`src/rtl/rpsc_interlock_seq_pkg.sv`:
```
// ---------------------------------------------------------------------------
// rpsc_pkg
// Shared types and constants for the power-supply interlock sequencer.
//   rpsc_state_t : per-channel state encoding (IDLE/QUAL/OK/TRIP)
//   cause_uv()   : cause code reported for an undervoltage trip
//   cause_none() : cause code after a trip has been acknowledged
//   TGT_2S/4S    : timer targets for the 1.28 us system clock
// ---------------------------------------------------------------------------
package rpsc_pkg;

  typedef enum logic [1:0] {
    IDLE = 2'd0,
    QUAL = 2'd1,
    OK   = 2'd2,
    TRIP = 2'd3
  } rpsc_state_t;

  localparam int TGT_2S = 1562500;
  localparam int TGT_4S = 3125000;

  // Fault bits occupy codes 0..num_fault-1; UV and "none" sit just above.
  function automatic int cause_uv(input int num_fault);
    return num_fault;
  endfunction

  function automatic int cause_none(input int num_fault);
    return num_fault + 1;
  endfunction

endpackage

```
`src/rtl/rpsc_interlock_seq_if.sv`:
```
// ---------------------------------------------------------------------------
// rpsc_interlock_seq_if
// Discrete interlock inputs and PS enable/status outputs of all channels.
//   fault_i/fault_mask_i : NUM_CH*NUM_FAULT raw faults and ignore mask
//   ps_act_i/uv_i/ack_i  : per-channel request, undervoltage, trip ack
//   qual_tgt_i           : NUM_CH*TMR_W qualification cycle counts
//   alarm_n_o, on_perm_o, ch_ok_o, trip_o, state_o, cause_o : status
// slave = sequencer side, master = driver of the interlock inputs.
// ---------------------------------------------------------------------------
interface rpsc_interlock_seq_if #(
  parameter int NUM_CH    = 2,
  parameter int NUM_FAULT = 8,
  parameter int TMR_W     = 22,
  parameter int CAUSE_W   = $clog2(NUM_FAULT + 2)
);
  logic [NUM_CH*NUM_FAULT-1:0] fault_i;
  logic [NUM_CH*NUM_FAULT-1:0] fault_mask_i;
  logic [NUM_CH-1:0]           ps_act_i;
  logic [NUM_CH-1:0]           uv_i;
  logic [NUM_CH-1:0]           ack_i;
  logic [NUM_CH*TMR_W-1:0]     qual_tgt_i;
  logic [NUM_CH-1:0]           alarm_n_o;
  logic [NUM_CH-1:0]           on_perm_o;
  logic [NUM_CH-1:0]           ch_ok_o;
  logic [NUM_CH-1:0]           trip_o;
  logic [NUM_CH*2-1:0]         state_o;
  logic [NUM_CH*CAUSE_W-1:0]   cause_o;

  modport slave (
    input  fault_i, fault_mask_i, ps_act_i, uv_i, ack_i, qual_tgt_i,
    output alarm_n_o, on_perm_o, ch_ok_o, trip_o, state_o, cause_o
  );

  modport master (
    output fault_i, fault_mask_i, ps_act_i, uv_i, ack_i, qual_tgt_i,
    input  alarm_n_o, on_perm_o, ch_ok_o, trip_o, state_o, cause_o
  );
endinterface

```
`src/rtl/rpsc_interlock_seq_ch_fsm.sv`:
```
// ---------------------------------------------------------------------------
// rpsc_ch_fsm
// One interlock channel: request qualification, undervoltage watch, trip
// latch with first-fault cause.
//   clk, reset       : system clock, async active-low reset
//   fault_i/mask_i   : NUM_FAULT raw fault bits and ignore mask
//   ps_act_i, uv_i   : supply-active request, undervoltage (1 = low)
//   ack_i            : trip acknowledge (level)
//   qual_tgt_i       : qualification cycles (0 behaves as 1)
//   chain_ok_i       : upstream channel is OK
//   alarm_n_o        : ~fault_act, combinational
//   on_perm_o        : registered permit
//   state_o, cause_o : current state, latched cause
//
// state | meaning
// IDLE  | waiting for permit & request
// QUAL  | counting qualification cycles
// OK    | supply on; counter tracks consecutive UV cycles
// TRIP  | latched fault; needs ack with fault and request both gone
// ---------------------------------------------------------------------------
module rpsc_ch_fsm
  import rpsc_pkg::*;
#(
  parameter int NUM_FAULT    = 8,
  parameter int TMR_W        = 22,
  parameter int UV_CYC       = 3125000,
  parameter bit LATCH_FAULTS = 1'b1,
  parameter int CAUSE_W      = $clog2(NUM_FAULT + 2)
) (
  input  logic                 clk,
  input  logic                 reset,
  input  logic [NUM_FAULT-1:0] fault_i,
  input  logic [NUM_FAULT-1:0] fault_mask_i,
  input  logic                 ps_act_i,
  input  logic                 uv_i,
  input  logic                 ack_i,
  input  logic [TMR_W-1:0]     qual_tgt_i,
  input  logic                 chain_ok_i,
  output logic                 alarm_n_o,
  output logic                 on_perm_o,
  output rpsc_state_t          state_o,
  output logic [CAUSE_W-1:0]   cause_o
);

  localparam logic [TMR_W-1:0]   UV_LAST    = TMR_W'(UV_CYC - 1);
  localparam logic [CAUSE_W-1:0] CODE_UV    = CAUSE_W'(cause_uv(NUM_FAULT));
  localparam logic [CAUSE_W-1:0] CODE_NONE  = CAUSE_W'(cause_none(NUM_FAULT));

  rpsc_state_t          state_q, state_d;
  logic [TMR_W-1:0]     cnt_q, cnt_d;
  logic [CAUSE_W-1:0]   cause_q, cause_d;
  logic                 on_perm_q;

  logic [NUM_FAULT-1:0] fault_vec;
  logic                 fault_act;
  logic                 permit;
  logic [TMR_W-1:0]     qual_last;
  logic [TMR_W-1:0]     cnt_inc;
  logic [CAUSE_W-1:0]   fault_code;

  assign fault_vec = fault_i & ~fault_mask_i;
  assign fault_act = |fault_vec;
  assign permit    = ~fault_act & chain_ok_i & (state_q != TRIP);
  assign qual_last = (qual_tgt_i == '0) ? '0 : qual_tgt_i - TMR_W'(1);
  assign cnt_inc   = (&cnt_q) ? cnt_q : cnt_q + TMR_W'(1);

  // Scan from the top down so the lowest active index is the last write.
  always_comb begin
    fault_code = CODE_UV;
    for (int i = NUM_FAULT - 1; i >= 0; i--) begin
      if (fault_vec[i]) fault_code = CAUSE_W'(i);
    end
  end

  always_comb begin
    state_d = state_q;
    cnt_d   = cnt_q;
    cause_d = cause_q;
    case (state_q)
      IDLE: begin
        if (permit && ps_act_i) begin
          state_d = QUAL;
          cnt_d   = '0;
        end
      end
      QUAL, OK: begin
        if (fault_act) begin
          cnt_d = '0;
          if (LATCH_FAULTS) begin
            state_d = TRIP;
            cause_d = fault_code;
          end else begin
            state_d = IDLE;
          end
        end else if (!ps_act_i || !chain_ok_i) begin
          state_d = IDLE;
          cnt_d   = '0;
        end else if (state_q == QUAL) begin
          if (cnt_q == qual_last) begin
            state_d = OK;
            cnt_d   = '0;
          end else begin
            cnt_d = cnt_inc;
          end
        end else if (uv_i) begin
          if (cnt_q == UV_LAST) begin
            state_d = TRIP;
            cause_d = CODE_UV;
            cnt_d   = '0;
          end else begin
            cnt_d = cnt_inc;
          end
        end else begin
          cnt_d = '0;
        end
      end
      TRIP: begin
        if (ack_i && !fault_act && !ps_act_i) begin
          state_d = IDLE;
          cause_d = CODE_NONE;
          cnt_d   = '0;
        end
      end
      default: state_d = IDLE;
    endcase
  end

  always_ff @(posedge clk or negedge reset) begin
    if (!reset) begin
      state_q   <= IDLE;
      cnt_q     <= '0;
      cause_q   <= '0;
      on_perm_q <= 1'b0;
    end else begin
      state_q   <= state_d;
      cnt_q     <= cnt_d;
      cause_q   <= cause_d;
      on_perm_q <= permit;
    end
  end

  assign alarm_n_o = ~fault_act;
  assign on_perm_o = on_perm_q;
  assign state_o   = state_q;
  assign cause_o   = cause_q;

endmodule

```
`src/rtl/rpsc_interlock_seq.sv`:
```
// ---------------------------------------------------------------------------
// rpsc_interlock_seq
// Multi-channel PS interlock sequencer. Channel c may only start or stay on
// while channel c-1 is OK (grid-then-anode chain).
//   clk   : system clock
//   reset : async active-low reset
//   bus   : interlock inputs and PS status outputs (slave modport)
// ---------------------------------------------------------------------------
module rpsc_interlock_seq
  import rpsc_pkg::*;
#(
  parameter int NUM_CH       = 2,
  parameter int NUM_FAULT    = 8,
  parameter int TMR_W        = 22,
  parameter int UV_CYC       = 3125000,
  parameter bit LATCH_FAULTS = 1'b1,
  parameter int CAUSE_W      = $clog2(NUM_FAULT + 2)
) (
  input  logic                 clk,
  input  logic                 reset,
  rpsc_interlock_seq_if.slave  bus
);

  rpsc_state_t st [NUM_CH];

  for (genvar c = 0; c < NUM_CH; c++) begin : g_ch
    logic chain_ok;

    if (c == 0) begin : g_head
      assign chain_ok = 1'b1;
    end else begin : g_link
      assign chain_ok = (st[c-1] == OK);
    end

    rpsc_ch_fsm #(
      .NUM_FAULT    (NUM_FAULT),
      .TMR_W        (TMR_W),
      .UV_CYC       (UV_CYC),
      .LATCH_FAULTS (LATCH_FAULTS),
      .CAUSE_W      (CAUSE_W)
    ) u_ch (
      .clk          (clk),
      .reset        (reset),
      .fault_i      (bus.fault_i[c*NUM_FAULT +: NUM_FAULT]),
      .fault_mask_i (bus.fault_mask_i[c*NUM_FAULT +: NUM_FAULT]),
      .ps_act_i     (bus.ps_act_i[c]),
      .uv_i         (bus.uv_i[c]),
      .ack_i        (bus.ack_i[c]),
      .qual_tgt_i   (bus.qual_tgt_i[c*TMR_W +: TMR_W]),
      .chain_ok_i   (chain_ok),
      .alarm_n_o    (bus.alarm_n_o[c]),
      .on_perm_o    (bus.on_perm_o[c]),
      .state_o      (st[c]),
      .cause_o      (bus.cause_o[c*CAUSE_W +: CAUSE_W])
    );

    assign bus.ch_ok_o[c]          = (st[c] == OK);
    assign bus.trip_o[c]           = (st[c] == TRIP);
    assign bus.state_o[2*c +: 2]   = st[c];
  end

endmodule

```
`src/flat_wrapper.sv`:
```
// flat-port wrapper written by rule: the top's interface ports become plain ports
module rpsc_interlock_seq_flat import rpsc_pkg::*;
#(
  parameter int NUM_CH       = 2,
  parameter int NUM_FAULT    = 8,
  parameter int TMR_W        = 22,
  parameter int UV_CYC       = 3125000,
  parameter bit LATCH_FAULTS = 1'b1,
  parameter int CAUSE_W      = $clog2(NUM_FAULT + 2)
)
  (clk, reset, bus_fault_i, bus_fault_mask_i, bus_ps_act_i, bus_uv_i, bus_ack_i, bus_qual_tgt_i, bus_alarm_n_o, bus_on_perm_o, bus_ch_ok_o, bus_trip_o, bus_state_o, bus_cause_o);
  rpsc_interlock_seq_if #(.NUM_CH(NUM_CH), .NUM_FAULT(NUM_FAULT), .TMR_W(TMR_W), .CAUSE_W(CAUSE_W)) bus_i ();
  input  logic clk;
  input  logic reset;
  input wire logic [$bits(bus_i.fault_i)-1:0] bus_fault_i;
  input wire logic [$bits(bus_i.fault_mask_i)-1:0] bus_fault_mask_i;
  input wire logic [$bits(bus_i.ps_act_i)-1:0] bus_ps_act_i;
  input wire logic [$bits(bus_i.uv_i)-1:0] bus_uv_i;
  input wire logic [$bits(bus_i.ack_i)-1:0] bus_ack_i;
  input wire logic [$bits(bus_i.qual_tgt_i)-1:0] bus_qual_tgt_i;
  output wire logic [$bits(bus_i.alarm_n_o)-1:0] bus_alarm_n_o;
  output wire logic [$bits(bus_i.on_perm_o)-1:0] bus_on_perm_o;
  output wire logic [$bits(bus_i.ch_ok_o)-1:0] bus_ch_ok_o;
  output wire logic [$bits(bus_i.trip_o)-1:0] bus_trip_o;
  output wire logic [$bits(bus_i.state_o)-1:0] bus_state_o;
  output wire logic [$bits(bus_i.cause_o)-1:0] bus_cause_o;
  assign bus_i.fault_i = bus_fault_i;
  assign bus_i.fault_mask_i = bus_fault_mask_i;
  assign bus_i.ps_act_i = bus_ps_act_i;
  assign bus_i.uv_i = bus_uv_i;
  assign bus_i.ack_i = bus_ack_i;
  assign bus_i.qual_tgt_i = bus_qual_tgt_i;
  assign bus_alarm_n_o = bus_i.alarm_n_o;
  assign bus_on_perm_o = bus_i.on_perm_o;
  assign bus_ch_ok_o = bus_i.ch_ok_o;
  assign bus_trip_o = bus_i.trip_o;
  assign bus_state_o = bus_i.state_o;
  assign bus_cause_o = bus_i.cause_o;
  rpsc_interlock_seq #(.NUM_CH(NUM_CH), .NUM_FAULT(NUM_FAULT), .TMR_W(TMR_W), .UV_CYC(UV_CYC), .LATCH_FAULTS(LATCH_FAULTS), .CAUSE_W(CAUSE_W)) u_core (.clk(clk), .reset(reset), .bus(bus_i));
endmodule
```
`config.mk`:
```
export PLATFORM = asap7
export DESIGN_NAME = rpsc_interlock_seq_flat
export DESIGN_NICKNAME = d
export VERILOG_FILES = /design/src/rtl/rpsc_interlock_seq_pkg.sv /design/src/rtl/rpsc_interlock_seq_if.sv /design/src/rtl/rpsc_interlock_seq_ch_fsm.sv /design/src/rtl/rpsc_interlock_seq.sv /design/src/flat_wrapper.sv
export SDC_FILE = /design/constraint.sdc
export NUM_CORES = 1
export LEC_CHECK = 0
export ABC_AREA = 1
export BUFFER_PORTS_ARGS = -buffer_cell BUFx2_ASAP7_75t_R
export CAP_MARGIN = 20
export CORE_ASPECT_RATIO = 0.8
export CORE_MARGIN = 2.5
export CORE_UTILIZATION = 50
export CORNER = WC
export CTS_CLUSTER_SIZE = 14
export DETAILED_ROUTE_END_ITERATION = 12
export PLACE_DENSITY = 0.77
export SYNTH_ARGS = -nofsm -noshare
export SYNTH_HDL_FRONTEND = slang
export SYNTH_SLANG_ARGS = --single-unit
```
`constraint.sdc`:
```
# times in ps, capacitances in fF
create_clock -name clk -period 1260 [get_ports clk]
set_input_delay 0 -clock clk [delete_from_list [all_inputs] [get_ports clk]]
set_output_delay 0 -clock clk [all_outputs]
set_load 1 [all_outputs]
```
# After elaboration in Yosys (flattened, before gate mapping)

Cells that the tools add are included.

Output and inout bits: 20
Logic and storage cells: 151
Bits in registers: 58
Input port bits: 84

Equal/unequal tests: 30
Add/sub/neg operators: 4
Bitwise logic cells: 9
Mux-type cells: 70
Reduce and logical (&&, ||, !) cells: 30

Operators by type and width:

| cell                                               | count |
|---|---|
| 2-to-1 mux 22 bit                                  | 20 |
| case mux 22 bit (3 select lines)                   | 2 |
| 2-to-1 mux 4 bit                                   | 28 |
| adder 22 x 1 -> 22 bit, second input constant      | 2 |
| == test 22 bit                                     | 2 |
| == test 22 bit, second input constant              | 2 |
| zero test 22 bit                                   | 2 |
| AND reduction 22 bit                               | 2 |
| subtractor 22 x 1 -> 22 bit, second input constant | 2 |
| 2-to-1 mux 2 bit                                   | 16 |
| != test 5 bit, second input constant               | 6 |
| != test 3 bit, second input constant               | 8 |
| AND 8 bit                                          | 2 |
| inverter 8 bit                                     | 2 |
| case mux 4 bit (2 select lines)                    | 2 |
| OR reduction 8 bit                                 | 2 |
| case mux 2 bit (3 select lines)                    | 2 |
| AND reduction 6 bit                                | 2 |
| != test 2 bit, second input constant               | 5 |
| AND reduction 5 bit                                | 2 |
| == test 2 bit, second input constant               | 4 |
| logical AND 1 bit                                  | 6 |
| zero test 1 bit                                    | 5 |
| == test 2 x 1 -> 1 bit, second input constant      | 2 |
| other kinds (8)                                    | 15 |

# Depth between registers and ports, before layout

Gate-level depths: netlist of run 1.

Depth after elaboration: 12
Gate-level depth with buffers: 16

# Modules after synthesis

A second synthesis of run 1 with hierarchy kept.

Cells, all modules: 979
Area total of the unflattened synthesis: 109.481 µm²

By module, submodules not included:

| module                             | times used | area an instance (µm²) | cells each |
|---|---|---|---|
| rpsc_ch_fsm at u_core.g_ch[1].u_ch | 1          | 55.768                 | 505 |
| rpsc_ch_fsm at u_core.g_ch[0].u_ch | 1          | 52.896                 | 466 |
| rpsc_interlock_seq                 | 1          | 0.816                  | 8 |

# Least setup slack after synthesis of run 1

Ideal clock, no wire load.

Path kind: register -> register
Start: register u_core.g_ch[0].u_ch.cnt_q[0]
End: register u_core.g_ch[0].u_ch.cnt_q[14]
Cell stages (with the launch flop): 13
Arrival: 526.9 ps
Setup slack: 696.4 ps
Clock period less this slack: 563.6 ps
Library setup time: 36.7 ps
Data required time: 1223.3 ps
Path buffers: 0
Path through: DFFASRHQNx1 > INVx1 > NAND2x1 > NOR2x1 > AND3x1 > AND2x2 > INVx1 > AOI21x1 > AND2x2 > AND3x1 > NOR2x1 > OR3x1 > OAI21x1

Word-level cells in the longest chain between the ends: 8

Ends and longest elaborated chain:

| what                                                           | line                             | RTL |
|---|---|---|
| start, declared                                                | rpsc_interlock_seq_ch_fsm.sv:50  | `logic [TMR_W-1:0] cnt_q, cnt_d;` |
| start signal, assigned                                         | rpsc_interlock_seq_ch_fsm.sv:136 | `cnt_q <= cnt_d;` |
| adder 22 x 1 -> 22 bit or AND reduction 22 bit (tied branches) | rpsc_interlock_seq_ch_fsm.sv:65  | `assign cnt_inc = (&cnt_q) ? cnt_q : cnt_q + TMR_W'(1);` |
| 2-to-1 mux 22 bit                                              | rpsc_interlock_seq_ch_fsm.sv:65  |  |
| 2-to-1 mux 22 bit                                              | rpsc_interlock_seq_ch_fsm.sv:106 | `if (cnt_q == UV_LAST) begin` |
| 2-to-1 mux 22 bit                                              | rpsc_interlock_seq_ch_fsm.sv:105 | `end else if (uv_i) begin` |
| 2-to-1 mux 22 bit *                                            | rpsc_interlock_seq_ch_fsm.sv:98  | `end else if (state_q == QUAL) begin` |
| 2-to-1 mux 22 bit *                                            | rpsc_interlock_seq_ch_fsm.sv:95  | `end else if (!ps_act_i \|\| !chain_ok_i) begin` |
| 2-to-1 mux 22 bit *                                            | rpsc_interlock_seq_ch_fsm.sv:87  | `if (fault_act) begin` |
| case mux 22 bit (3 select lines) *                             | rpsc_interlock_seq_ch_fsm.sv:79  | `case (state_q)` |

Every way passes the cells marked *; elsewhere a longest branch is shown, timed or not.
A chain may end at the register's enable or synchronous reset.

# Worst setup path after layout of run 1

Start: register u_core.g_ch[0].u_ch.cnt_q[0]
End: register u_core.g_ch[0].u_ch.cnt_q[13]

The elaborated chain is that of the path after synthesis.

==> metrics.md, run 1 <==
| Metric | Value |
|---|---|
| Tightest Hold Check Type | in2reg |
| RSZ-0062 raised after global routing | false |
| Min-delay src | bus_ps_act_i[0] |
| Cell with the largest stage delay on the worst path | DFFASRHQNx1 |
| Mean Syn Cell Area | 0.111 µm² |
| FF-to-FF path depth | 13 |
| Num CTS Buffers | 9 |
| Yosys cell types | 35 |
| Clock Skew | 6.09 ps |
| Die Height | 18.0 µm |
| Rows | 47 |
| Initial Util | 51.5% |
| Critical Path AT | 691 ps |
| Crit Reg-Reg Startpoint | u_core.g_ch[0].u_ch.cnt_q[0]$_DFFE_PN0P_ |
| Grt ovf | 0 |
| Clk slew on worst S/H paths | 33 ps |
| Pwr dens | 1460 nW/µm² |
| DR iter-0 viols | 116 |
| Die Area | 383 µm² |
| Crit path launch | u_core.g_ch[0].u_ch.cnt_q[0]$_DFFE_PN0P_ |
| CORE AREA | 206 µm² |
| Worst path cell trace | INVx1 > NAND2x1 > NOR2x1 > AND3x1 > AND2x2 > INVx1 > AOI21x1 > AND2x2 > NAND2x1 > NOR2x1 > NOR2x1 > OR3x1 > OAI21x1 |
| Die width | 21.3 µm |
| Vias per cell | 6.59 |
| HPWL after detailed placement | 1900 µm |
| Via count | 8,084 |
| Max-slew violations | 0 |
| Resize count post-CTS | 0 |
| CTS Root Cell | BUFx4 |
| Tcrit/Tclk final | 50.0% |
| Setup TNS | 0 ps |
| First-pass GRT wire length | 3620 µm |
| Vias in the first global route | 7,391 |
| Total leakage power | 1220 nW |
| GRT Total Usage | 7.15% |
| Area growth, synth to finish | 13.6% |
| Max VDD drop | 0.000726 V |
| Antenna-violating nets left | 0 |
| Final setup vio count | 0 |
| # port buffers | 103 |
| Cell depth of the worst setup path | 13 |
| Placed cell areas | 117 µm² |
| Residual DRC | 0 |
| Status | finished clean |
| Routed WL per cell | 1.84 µm |
| Share of cells above drive strength 1 | 26.7% |
| # fillers | 1,189 |
| Yosys reg bits | 58 |
| Slew of the pin with the lowest slew margin | 225 ps |
| Mapped Area | 106 µm² |
| Max cap viols | 0 |
| Yosys warns | 1 |
| CTS tree | built |
| Depth of the worst hold-timing path | 5 |
| Total Power | 0.000176 W |
| Most used cell, CP | NOR2x1 |
| Synth Instances | 949 |
| Seq/Total Area, Yosys | 20.8% |
| Setup CP Type | reg2reg |
| # H-tree levels | 3 |
| Fin nets | 1,211 |
| CP required | 1321 ps |
| # clock sinks | 58 |
| Setup bufs post-CTS | 0 |
| Fin area | 120 µm² |
| CP Capture Type | register |
| FFs w/ async S/R, synth | 100% |
| Buffers plus inverters on the worst setup path | 2 |
| Slew margin rel. | 29.7% |
| Pin count of the biggest net entering global routing | 33 |
| Top Ports | 104 |
| Family with the most delay on the worst path | simple AND/OR/NAND/NOR gates |
| First-pass DRT Iterations | 2 |
| Ys flop type | DFFASRHQNx1 |
| CP Max Fanout | 7 |
| Clock latency on the worst-skew pair | 93 ps |
| Largest stage delay, worst path | 106 ps |
| Ant diodes | 0 |
| Startpoint types | register |
| FMAX | 1590 MHz |
| Routability cong. | 0.544 |
| Final Hold Viols | 0 |
| Period minus WS final | 630 ps |
| Clock Path Buffers | 2 |
| WL final | 2260 µm |
power by group:
group	switching, W	leakage, nW	internal [W]
Clock	0.0000176	30.1	0.0000167
Sequential	0.00000354	111	0.0000339
Combinational	0.0000657	1080	0.0000373
Total	0.0000868	1220	0.0000879
cell usage after synthesis, drive strengths merged (3+ instances only):
master	number	area (µm²)
AND2	46	4.02
AND3	35	3.06
AND4	5	0.510
AO21	28	2.45
AO22	3	0.394
AO221	5	0.729
AOI21	38	4.43
BUF	18	1.94
DFFASRHQN	58	22.0
INV	154	6.75
NAND2	173	15.4
NAND3	7	1.39
NOR2	150	13.6
OA21	13	1.33
OAI21	92	10.7
OR2	4	0.379
OR3	27	2.36
OR4	4	0.408
XNOR2	4	0.642
XOR2	72	11.5
cells in the final DEF (no fill, tap or decap), types with 38 or more instances in the layout:
| cell type | count |
|---|---|
| NOR2x1 | 142 |
| BUFx2 | 127 |
| AOI21x1 | 38 |
| TIEHIx1 | 58 |
| XOR2x2 | 72 |
| INVx1 | 153 |
| DFFASRHQNx1 | 58 |
| OAI21x1 | 92 |
| NAND2x1 | 168 |
| AND2x2 | 46 |
registers in the layout (all words and copies together) (netlist names):
signal,count
u_core.g_ch.u_ch.cause_o,8
u_core.g_ch.u_ch.on_perm_o,2
u_core.g_ch.u_ch.cnt_q,44
u_core.g_ch.u_ch.state_o,4
layout make-up:
cell class                 count  area [µm²]  area share [%]
tie                           58        2.54            2.11
sequential                    58        22.0            18.3
clock inverter                 5       0.423           0.352
clock buffer                  11        1.33            1.10
timing repair buffer         128        9.35            7.78
inverter                     154        6.75            5.62
multi-input combinational    718        75.1            62.5
tap                           94        2.74            2.28
worst register-to-register path: stages, from the launching register on:
cell	delay (ps)
DFFASRHQNx1	106
INVx1	47
NAND2x1	30
NOR2x1	34
AND3x1	56
AND2x2	47
INVx1	20
AOI21x1	51
AND2x2	67
NAND2x1	26
NOR2x1	26
NOR2x1	21
OR3x1	49
OAI21x1	21
final timing paths:
kind                                                               to  slack (ps)
setup / recovery            u_core.g_ch[0].u_ch.cnt_q[13]$_DFFE_PN0P_         630
hold / removal             u_core.g_ch[0].u_ch.state_o[1]$_DFFE_PN0P_           3
setup reg to reg            u_core.g_ch[0].u_ch.cnt_q[13]$_DFFE_PN0P_         630
hold reg to reg            u_core.g_ch[1].u_ch.cause_o[0]$_DFFE_PN0P_          83
max in group asynchronous  u_core.g_ch[1].u_ch.cause_o[0]$_DFFE_PN0P_        1184
min in group asynchronous   u_core.g_ch[0].u_ch.cnt_q[15]$_DFFE_PN0P_           7
timing repair:
action / 4_1_cts / 5_1_grt
hold buffers: 21 / 0
hold endpoints to repair: 47 / 0
setup endpoints to repair: 0 / 0
cells by family after synthesis:
family                 synth area share, %
XOR/XNOR                              11.5
AO/OA/AOI/OAI                         20.0
flip-flops                            20.8
AND/OR/NAND/NOR                       39.4
buffers and inverters                 8.22
other                               0.0414
per-stage QoR:
step / utilization, % / hold slack, ps / instances / setup slack [ps]
6_report: 58.5 / 2.64 / 1226 / 630
5_1_grt: 58.5 / 1.15 / 1226 / 603
4_1_cts: 58.5 / 0.801 / 1226 / 637
3_5_place_dp: 56.9 / 35.4 / 1189 / 544
3_3_place_gp: 56.9 / 35.1 / 1189 / 556
2_1_floorplan: - / -28.2 / 1006 / 696
routing by layer:
| layer | routed length [µm] | track usage, % |
|---|---|---|
| M7 | 0 | 0 |
| M6 | 0 | 0 |
| M5 | 59 | 1.30 |
| M4 | 330 | 4.20 |
| M3 | 917 | 12.2 |
| M2 | 951 | 17.4 |
Note: power is estimated with default switching activity, not from simulation.
==> run 2: changes to the inputs <==
==> constraint.sdc (replaced) <==
# times in ps, capacitances in fF
create_clock -name clk -period 660 [get_ports clk]
set_input_delay 0 -clock clk [delete_from_list [all_inputs] [get_ports clk]]
set_output_delay 0 -clock clk [all_outputs]
set_load 1 [all_outputs]
==> run 2 against run 1 <==
Against the previous run:
- sequential cell count unchanged
- setup slack worse by 600 ps
- count of clock-buffer cells in the layout up 3
- global-route usage down 0.052 points
- clock power up 120%
- cell count down 0.24%
- design area up 0.15%
- via count down 0.64%
- utilization up 0.085 points
- first-iteration DRC count up 59%
- die area unchanged
- critical endpoint is now u_core.g_ch[0].u_ch.cnt_q[14]$_DFFE_PN0P_
- highest routed layer unchanged
==> metrics.md, run 2 (synthesis gave the netlist of run 1 again) <==
| Metric | Value |
|---|---|
| Slew of the pin with the lowest slew margin | 234 ps (+9.36 ps) |
| Slew margin rel. | 26.8% (-2.9 points) |
| Fin area | 120 µm² (+0.15%) |
| Via count | 8,032 (-0.64%) |
| Ant diodes | 0 (unchanged) |
| Max VDD drop | 0.00145 V (+99%) |
| Setup TNS | 0 ps (unchanged) |
| Antenna-violating nets left | 0 (unchanged) |
| Post-CTS Hold Buffers | 14 (-33%) |
| CORE AREA | 206 µm² (unchanged) |
| RSZ-0062 raised after global routing | false |
| Residual DRC | 0 (unchanged) |
| Max reg flops | 44 (unchanged) |
| Vias in the first global route | 7,290 (-1.4%) |
| M4 Wirelength | 347 µm (+5.2%) |
| Max-slew violations | 0 (unchanged) |
| DR iter-0 viols | 185 (+59%) |
| Vias per cell | 6.57 (-0.40%) |
| Die Height | 18.0 µm (unchanged) |
| WL M2 | 918 µm (-3.5%) |
| CP required | 720 ps (-601 ps) |
| Clock Path Buffers | 2 (unchanged) |
| Share of cells above drive strength 1 | 26.5% (-0.19 points) |
| Hold slack | 2.53 ps (-0.107 ps) |
| # fillers | 1,198 (+0.76%) |
| Area growth, synth to finish | 13.8% |
| Tcrit/Tclk final | 95.1% (+45 points) |
| Clock latency on the worst-skew pair | 91 ps (about the same) |
| Routability cong. | 0.566 (+4.0%) |
| Critical Path AT | 687 ps (-3 ps) |
| Setup bufs post-CTS | 0 (unchanged) |
| Die width | 21.3 µm (unchanged) |
| M3 Wirelength | 928 µm (+1.2%) |
| Grt ovf | 0 (unchanged) |
| # port buffers | 103 (unchanged) |
| CTS tree | built |
| Top Ports | 104 (unchanged) |
| Placed cell areas | 117 µm² (+0.33%) |
| Rows | 47 (unchanged) |
| Initial Util | 51.5% (unchanged) |
| Top reg by flops | u_core.g_ch.u_ch.cnt_q |
| Sequential cell area | 22.0 µm² (unchanged) |
| Pin count of the biggest net entering global routing | 33 (unchanged) |
| Num CTS Buffers | 9 (unchanged) |
| Clk slew on worst S/H paths | 31 ps (about the same) |
| First-pass GRT wire length | 3580 µm (-0.91%) |
| Routed WL per cell | 1.84 µm (-0.20%) |
| First-pass DRT Iterations | 2 (unchanged) |
| # clock sinks | 58 (unchanged) |
| Tightest Hold Check Type | in2reg |
| Die Area | 383 µm² (unchanged) |
| Total leakage power | 1230 nW (+0.78%) |
| CP Max Fanout | 7 (unchanged) |
| CTS Root Cell | BUFx4 |
| Startpoint types | register |
| Status | finished clean |
| FMAX | 1590 MHz (+0.42%) |
| Resize count post-CTS | 0 (unchanged) |
| Most frequent cells in the layout | 168 x NAND2x1, 153 x INVx1, 142 x NOR2x1 |
| CP Capture Type | register |
| GRT Total Usage | 7.10% (-0.052 points) |
| Area occupied by multi-input gates | 75.1 µm² (unchanged) |
| Clock Skew | 5.84 ps (-0.245 ps) |
| WL final | 2250 µm (-0.44%) |
| Final setup vio count | 0 (unchanged) |
| HPWL after detailed placement | 1900 µm (-0.23%) |
| Period minus WS final | 627 ps (-2.63 ps) |
| Pwr dens | 2870 nW/µm² (+96%) |
| Final Hold Viols | 0 (unchanged) |
| Setup CP Type | reg2reg |
| Max cap viols | 0 (unchanged) |
| # H-tree levels | 3 (unchanged) |
| Fin nets | 1,208 (-0.25%) |
| Most common cell after layout, fill and taps aside | NAND2x1 |
[run 2: critical path, stage by stage (launching register included)]
cell	delay [ps]
DFFASRHQNx1	106
INVx1	46
NAND2x1	30
NOR2x1	35
AND3x1	56
AND2x2	47
INVx1	19
AOI21x1	49
AND2x2	65
AND3x1	52
NOR2x1	19
OR3x1	48
OAI21x1	21
[run 2: power by group]
group / internal, W / total [W] / switching (W) / leakage, nW
clock: 0.0000438 / 0.0000747 / 0.0000308 / 37.2
sequential: 0.0000647 / 0.0000716 / 0.00000678 / 111
combinational: 0.0000724 / 0.000199 / 0.000126 / 1080
[run 2: per-stage QoR]
| step | utilization, % | worst slack (ps) | total power [W] | instances |
|---|---|---|---|---|
| after global routing | 58.5 | 9.99 | 0.000362 | 1223 |
| after CTS | 58.5 | 37.9 | 0.000348 | 1223 |
| final | 58.5 | 32.5 | 0.000345 | 1223 |
| after detailed placement | 57.0 | 35.0 | 0.000271 | 1193 |
| after global placement | 57.0 | 40.9 | 0.000270 | 1193 |
| after floorplan | - | 96.4 | 0.000239 | 1006 |
[run 2: layout make-up]
class | instances | share of cell area, %
clock buffer | 14 | 1.59
tap | 94 | 2.28
timing repair buffer | 125 | 7.66
tie | 58 | 2.11
clock inverter | 2 | 0.121
sequential | 58 | 18.3
multi-input combinational | 718 | 62.4
inverter | 154 | 5.61
[run 2: worst paths after layout]
kind                       cells past startpoint                                        from  slack, ps                                          to
min                                            5                         bus_fault_mask_i[5]          3     u_core.g_ch[0].u_ch.on_perm_o$_DFF_PN0_
min reg2reg                                    1  u_core.g_ch[1].u_ch.cause_o[0]$_DFFE_PN0P_         84  u_core.g_ch[1].u_ch.cause_o[0]$_DFFE_PN0P_
max in group asynchronous                      4                                       reset        576  u_core.g_ch[0].u_ch.cause_o[1]$_DFFE_PN0P_
min in group asynchronous                      4                                       reset         14   u_core.g_ch[1].u_ch.cnt_q[15]$_DFFE_PN0P_
max reg2reg                                   12    u_core.g_ch[0].u_ch.cnt_q[0]$_DFFE_PN0P_         33   u_core.g_ch[0].u_ch.cnt_q[14]$_DFFE_PN0P_
max                                           12    u_core.g_ch[0].u_ch.cnt_q[0]$_DFFE_PN0P_         33   u_core.g_ch[0].u_ch.cnt_q[14]$_DFFE_PN0P_
[run 2: per-layer routing]
layer | track usage, % | vias up | part of all wire, %
M5 | 1.25 | 0 | 2.5
M7 | 0 | - | 0
M4 | 4.49 | 61 | 15
M6 | 0 | 0 | 0
M3 | 12.0 | 450 | 41
M2 | 17.1 | 4248 | 41
M1 | - | 3273 | -
==> run 3: changes to the inputs <==
--- a/config.mk
+++ b/config.mk
@@ -14,7 +14,9 @@
 export CORNER = WC
 export CTS_CLUSTER_SIZE = 14
 export DETAILED_ROUTE_END_ITERATION = 12
+export GPL_TIMING_DRIVEN = 0
 export PLACE_DENSITY = 0.77
+export REMOVE_ABC_BUFFERS = 1
 export SYNTH_ARGS = -nofsm -noshare
 export SYNTH_HDL_FRONTEND = slang
 export SYNTH_SLANG_ARGS = --single-unit
==> run 3 against run 2 <==
Against the previous run:
- setup slack worse by 3.6 ps
- design area rose by 0.82%
- sequential power about the same
- die area did not move
- maximum frequency fell by 0.58%
- count of clock-buffer cells in the layout down 1
- critical path depth up 1
- sequential cell count is the same
- first-iteration DRC count is 28% lower
==> metrics.md, run 3 (synthesis gave the netlist of run 1 again) <==
| Metric | Value |
|---|---|
| WL final | 2180 µm (-3.3%) |
| Clock Skew | 7.10 ps (+1.25 ps) |
| Area growth, synth to finish | 14.7% |
| Cell with the largest stage delay on the worst path | DFFASRHQNx1 |
| Placed Instances | 1,194 (+0.084%) |
| Total leakage power | 1250 nW (+1.6%) |
| Setup CP Type | reg2reg |
| # clock sinks | 58 (unchanged) |
| Setup TNS | 0 ps (unchanged) |
| Fin nets | 1,212 (+0.33%) |
| HPWL after detailed placement | 1860 µm (-1.8%) |
| FMAX | 1580 MHz (-0.58%) |
| Pin count of the biggest net entering global routing | 24 (-27%) |
| CTS tree | built |
| CORE AREA | 206 µm² (unchanged) |
| Routability cong. | 0.552 (-2.5%) |
| Worst path cell trace | INVx1 > NAND2x1 > NOR2x1 > AND3x1 > AND2x2 > INVx1 > AOI21x1 > AND2x2 > NAND2x1 > NOR2x1 > NOR2x1 > OR3x1 > OAI21x1 |
| Die Height | 18.0 µm (unchanged) |
| Grt ovf | 0 (unchanged) |
| First-pass GRT wire length | 3580 µm (about the same) |
| Most used cell, CP | NOR2x1 |
| Tcrit/Tclk final | 95.6% (+0.55 points) |
| Max VDD drop | 0.00139 V (-3.7%) |
| Rows | 47 (unchanged) |
| Max-slew violations | 0 (unchanged) |
| Largest stage delay, worst path | 106 ps (about the same) |
| Vias per cell | 6.48 (-1.3%) |
| Top reg by flops | u_core.g_ch.u_ch.cnt_q |
| GRT Total Usage | 6.98% (-0.12 points) |
| Ant diodes | 0 (unchanged) |
| Status | finished clean |
| Resize count post-CTS | 0 (unchanged) |
| Share of cells above drive strength 1 | 26.8% (+0.35 points) |
| Vias in the first global route | 7,531 (+3.3%) |
| # port buffers | 103 (unchanged) |
| Pwr dens | 2940 nW/µm² (+2.5%) |
| Top Ports | 104 (unchanged) |
| Num CTS Buffers | 9 (unchanged) |
| Die Area | 383 µm² (unchanged) |
| First-pass DRT Iterations | 4 (+2) |
| Initial Util | 51.5% (unchanged) |
| Max cap viols | 0 (unchanged) |
| Startpoint types | register |
| Fin util | 59.0% (+0.48 points) |
| Final setup vio count | 0 (unchanged) |
| Residual DRC | 0 (unchanged) |
| CP Max Fanout | 7 (unchanged) |
| Critical Path AT | 693 ps (+6 ps) |
| Most frequent cells in the layout | 168 x NAND2x1, 153 x INVx1, 142 x NOR2x1 |
| Die width | 21.3 µm (unchanged) |
| Clock latency on the worst-skew pair | 93 ps (about the same) |
| Most common cell after layout, fill and taps aside | NAND2x1 |
| Period minus WS final | 631 ps (+3.63 ps) |
| DR iter-0 viols | 134 (-28%) |
| Crit path launch | u_core.g_ch[0].u_ch.cnt_q[0]$_DFFE_PN0P_ |
| Max reg flops | 44 (unchanged) |
| CP Capture Type | register |
| Final Hold Viols | 0 (unchanged) |
| Slew of the pin with the lowest slew margin | 186 ps (-47.9 ps) |
| RSZ-0062 raised after global routing | false |
| Crit Reg-Reg Startpoint | u_core.g_ch[0].u_ch.cnt_q[0]$_DFFE_PN0P_ |
| Non-Filler Instances | 1,227 (+0.33%) |
| Slew margin rel. | 41.7% (+15 points) |
| Clock Path Buffers | 2 (unchanged) |
| Min-delay src | bus_fault_i[10] |
| Antenna-violating nets left | 0 (unchanged) |
| Routed WL per cell | 1.77 µm (-3.6%) |
| Via count | 7,955 (-0.96%) |
| CTS Root Cell | BUFx4 |
| Tightest Hold Check Type | in2reg |
| # H-tree levels | 3 (unchanged) |
| Clk slew on worst S/H paths | 34 ps (+3 ps) |
| CP required | 722 ps (+2 ps) |
-- run 3: cell count changes in the layout (fill, tap and decap cells not counted), sizes merged --
cell  delta
INV      +1
BUF      +3
-- run 3: path summary, 6_finish.rpt --
check	end	slack [ps]	cells past startpoint
worst min register to register	u_core.g_ch[1].u_ch.cause_o[0]$_DFFE_PN0P_	82	1
worst max register to register	u_core.g_ch[0].u_ch.cnt_q[13]$_DFFE_PN0P_	29	13
min in group asynchronous	u_core.g_ch[0].u_ch.cnt_q[0]$_DFFE_PN0P_	7	5
max in group asynchronous	u_core.g_ch[1].u_ch.cnt_q[13]$_DFFE_PN0P_	551	6
worst max-delay path	u_core.g_ch[0].u_ch.cnt_q[13]$_DFFE_PN0P_	29	13
worst min-delay path	u_core.g_ch[1].u_ch.cause_o[2]$_DFFE_PN0P_	3	5
-- run 3: final cells by class --
cell class                      count  area [µm²]
Clock inverter                      3       0.219
Tap cell                           94        2.74
Timing Repair Buffer              129        10.4
Clock buffer                       13        1.60
Fill cell                        1163        84.2
Tie cell                           58        2.54
Sequential cell                    58        22.0
Multi-Input combinational cell    718        75.1
Inverter                          154        6.75
-- run 3: layer usage --
metal  track usage [%]  vias to the layer above  wire [µm]
M7                   0                        -          0
M6                   0                        2          0
M5                1.88                        2         88
M4                2.54                       82        212
M3                14.1                      377       1050
M2                15.3                     4212        824
M1                   -                     3280          -
-- run 3: metrics by stage --
stage	hold slack [ps]	power [W]	cell area [µm²]	worst slack, ps
4_1_cts	0.0329	0.000359	121	34.8
3_5_place_dp	11.5	0.000288	118	-58.0
3_3_place_gp	51.7	0.000265	117	-55.3
5_1_grt	0.590	0.000374	121	4.98
2_1_floorplan	-28.2	0.000222	106	23.9
6_report	2.62	0.000357	121	28.9
-- run 3: worst max-delay path: cells and delay by family (launching register included) --
| kind | cells | cell delay, ps |
|---|---|---|
| flops | 1 | 106 |
| buf+inv | 2 | 65 |
| compound gates | 2 | 73 |
| simple gates | 9 | 354 |
-- run 3: where the power goes --
group          switching (W)  internal (W)   total, W
clock network      0.0000324     0.0000366  0.0000690
registers         0.00000667     0.0000647  0.0000715
logic               0.000129     0.0000861   0.000216
total               0.000168      0.000187   0.000357
-- run 3: what timing repair did --
action,CTS,global route
setup buffers,0,0
hold buffers,17,0
hold endpoints to repair,73,0
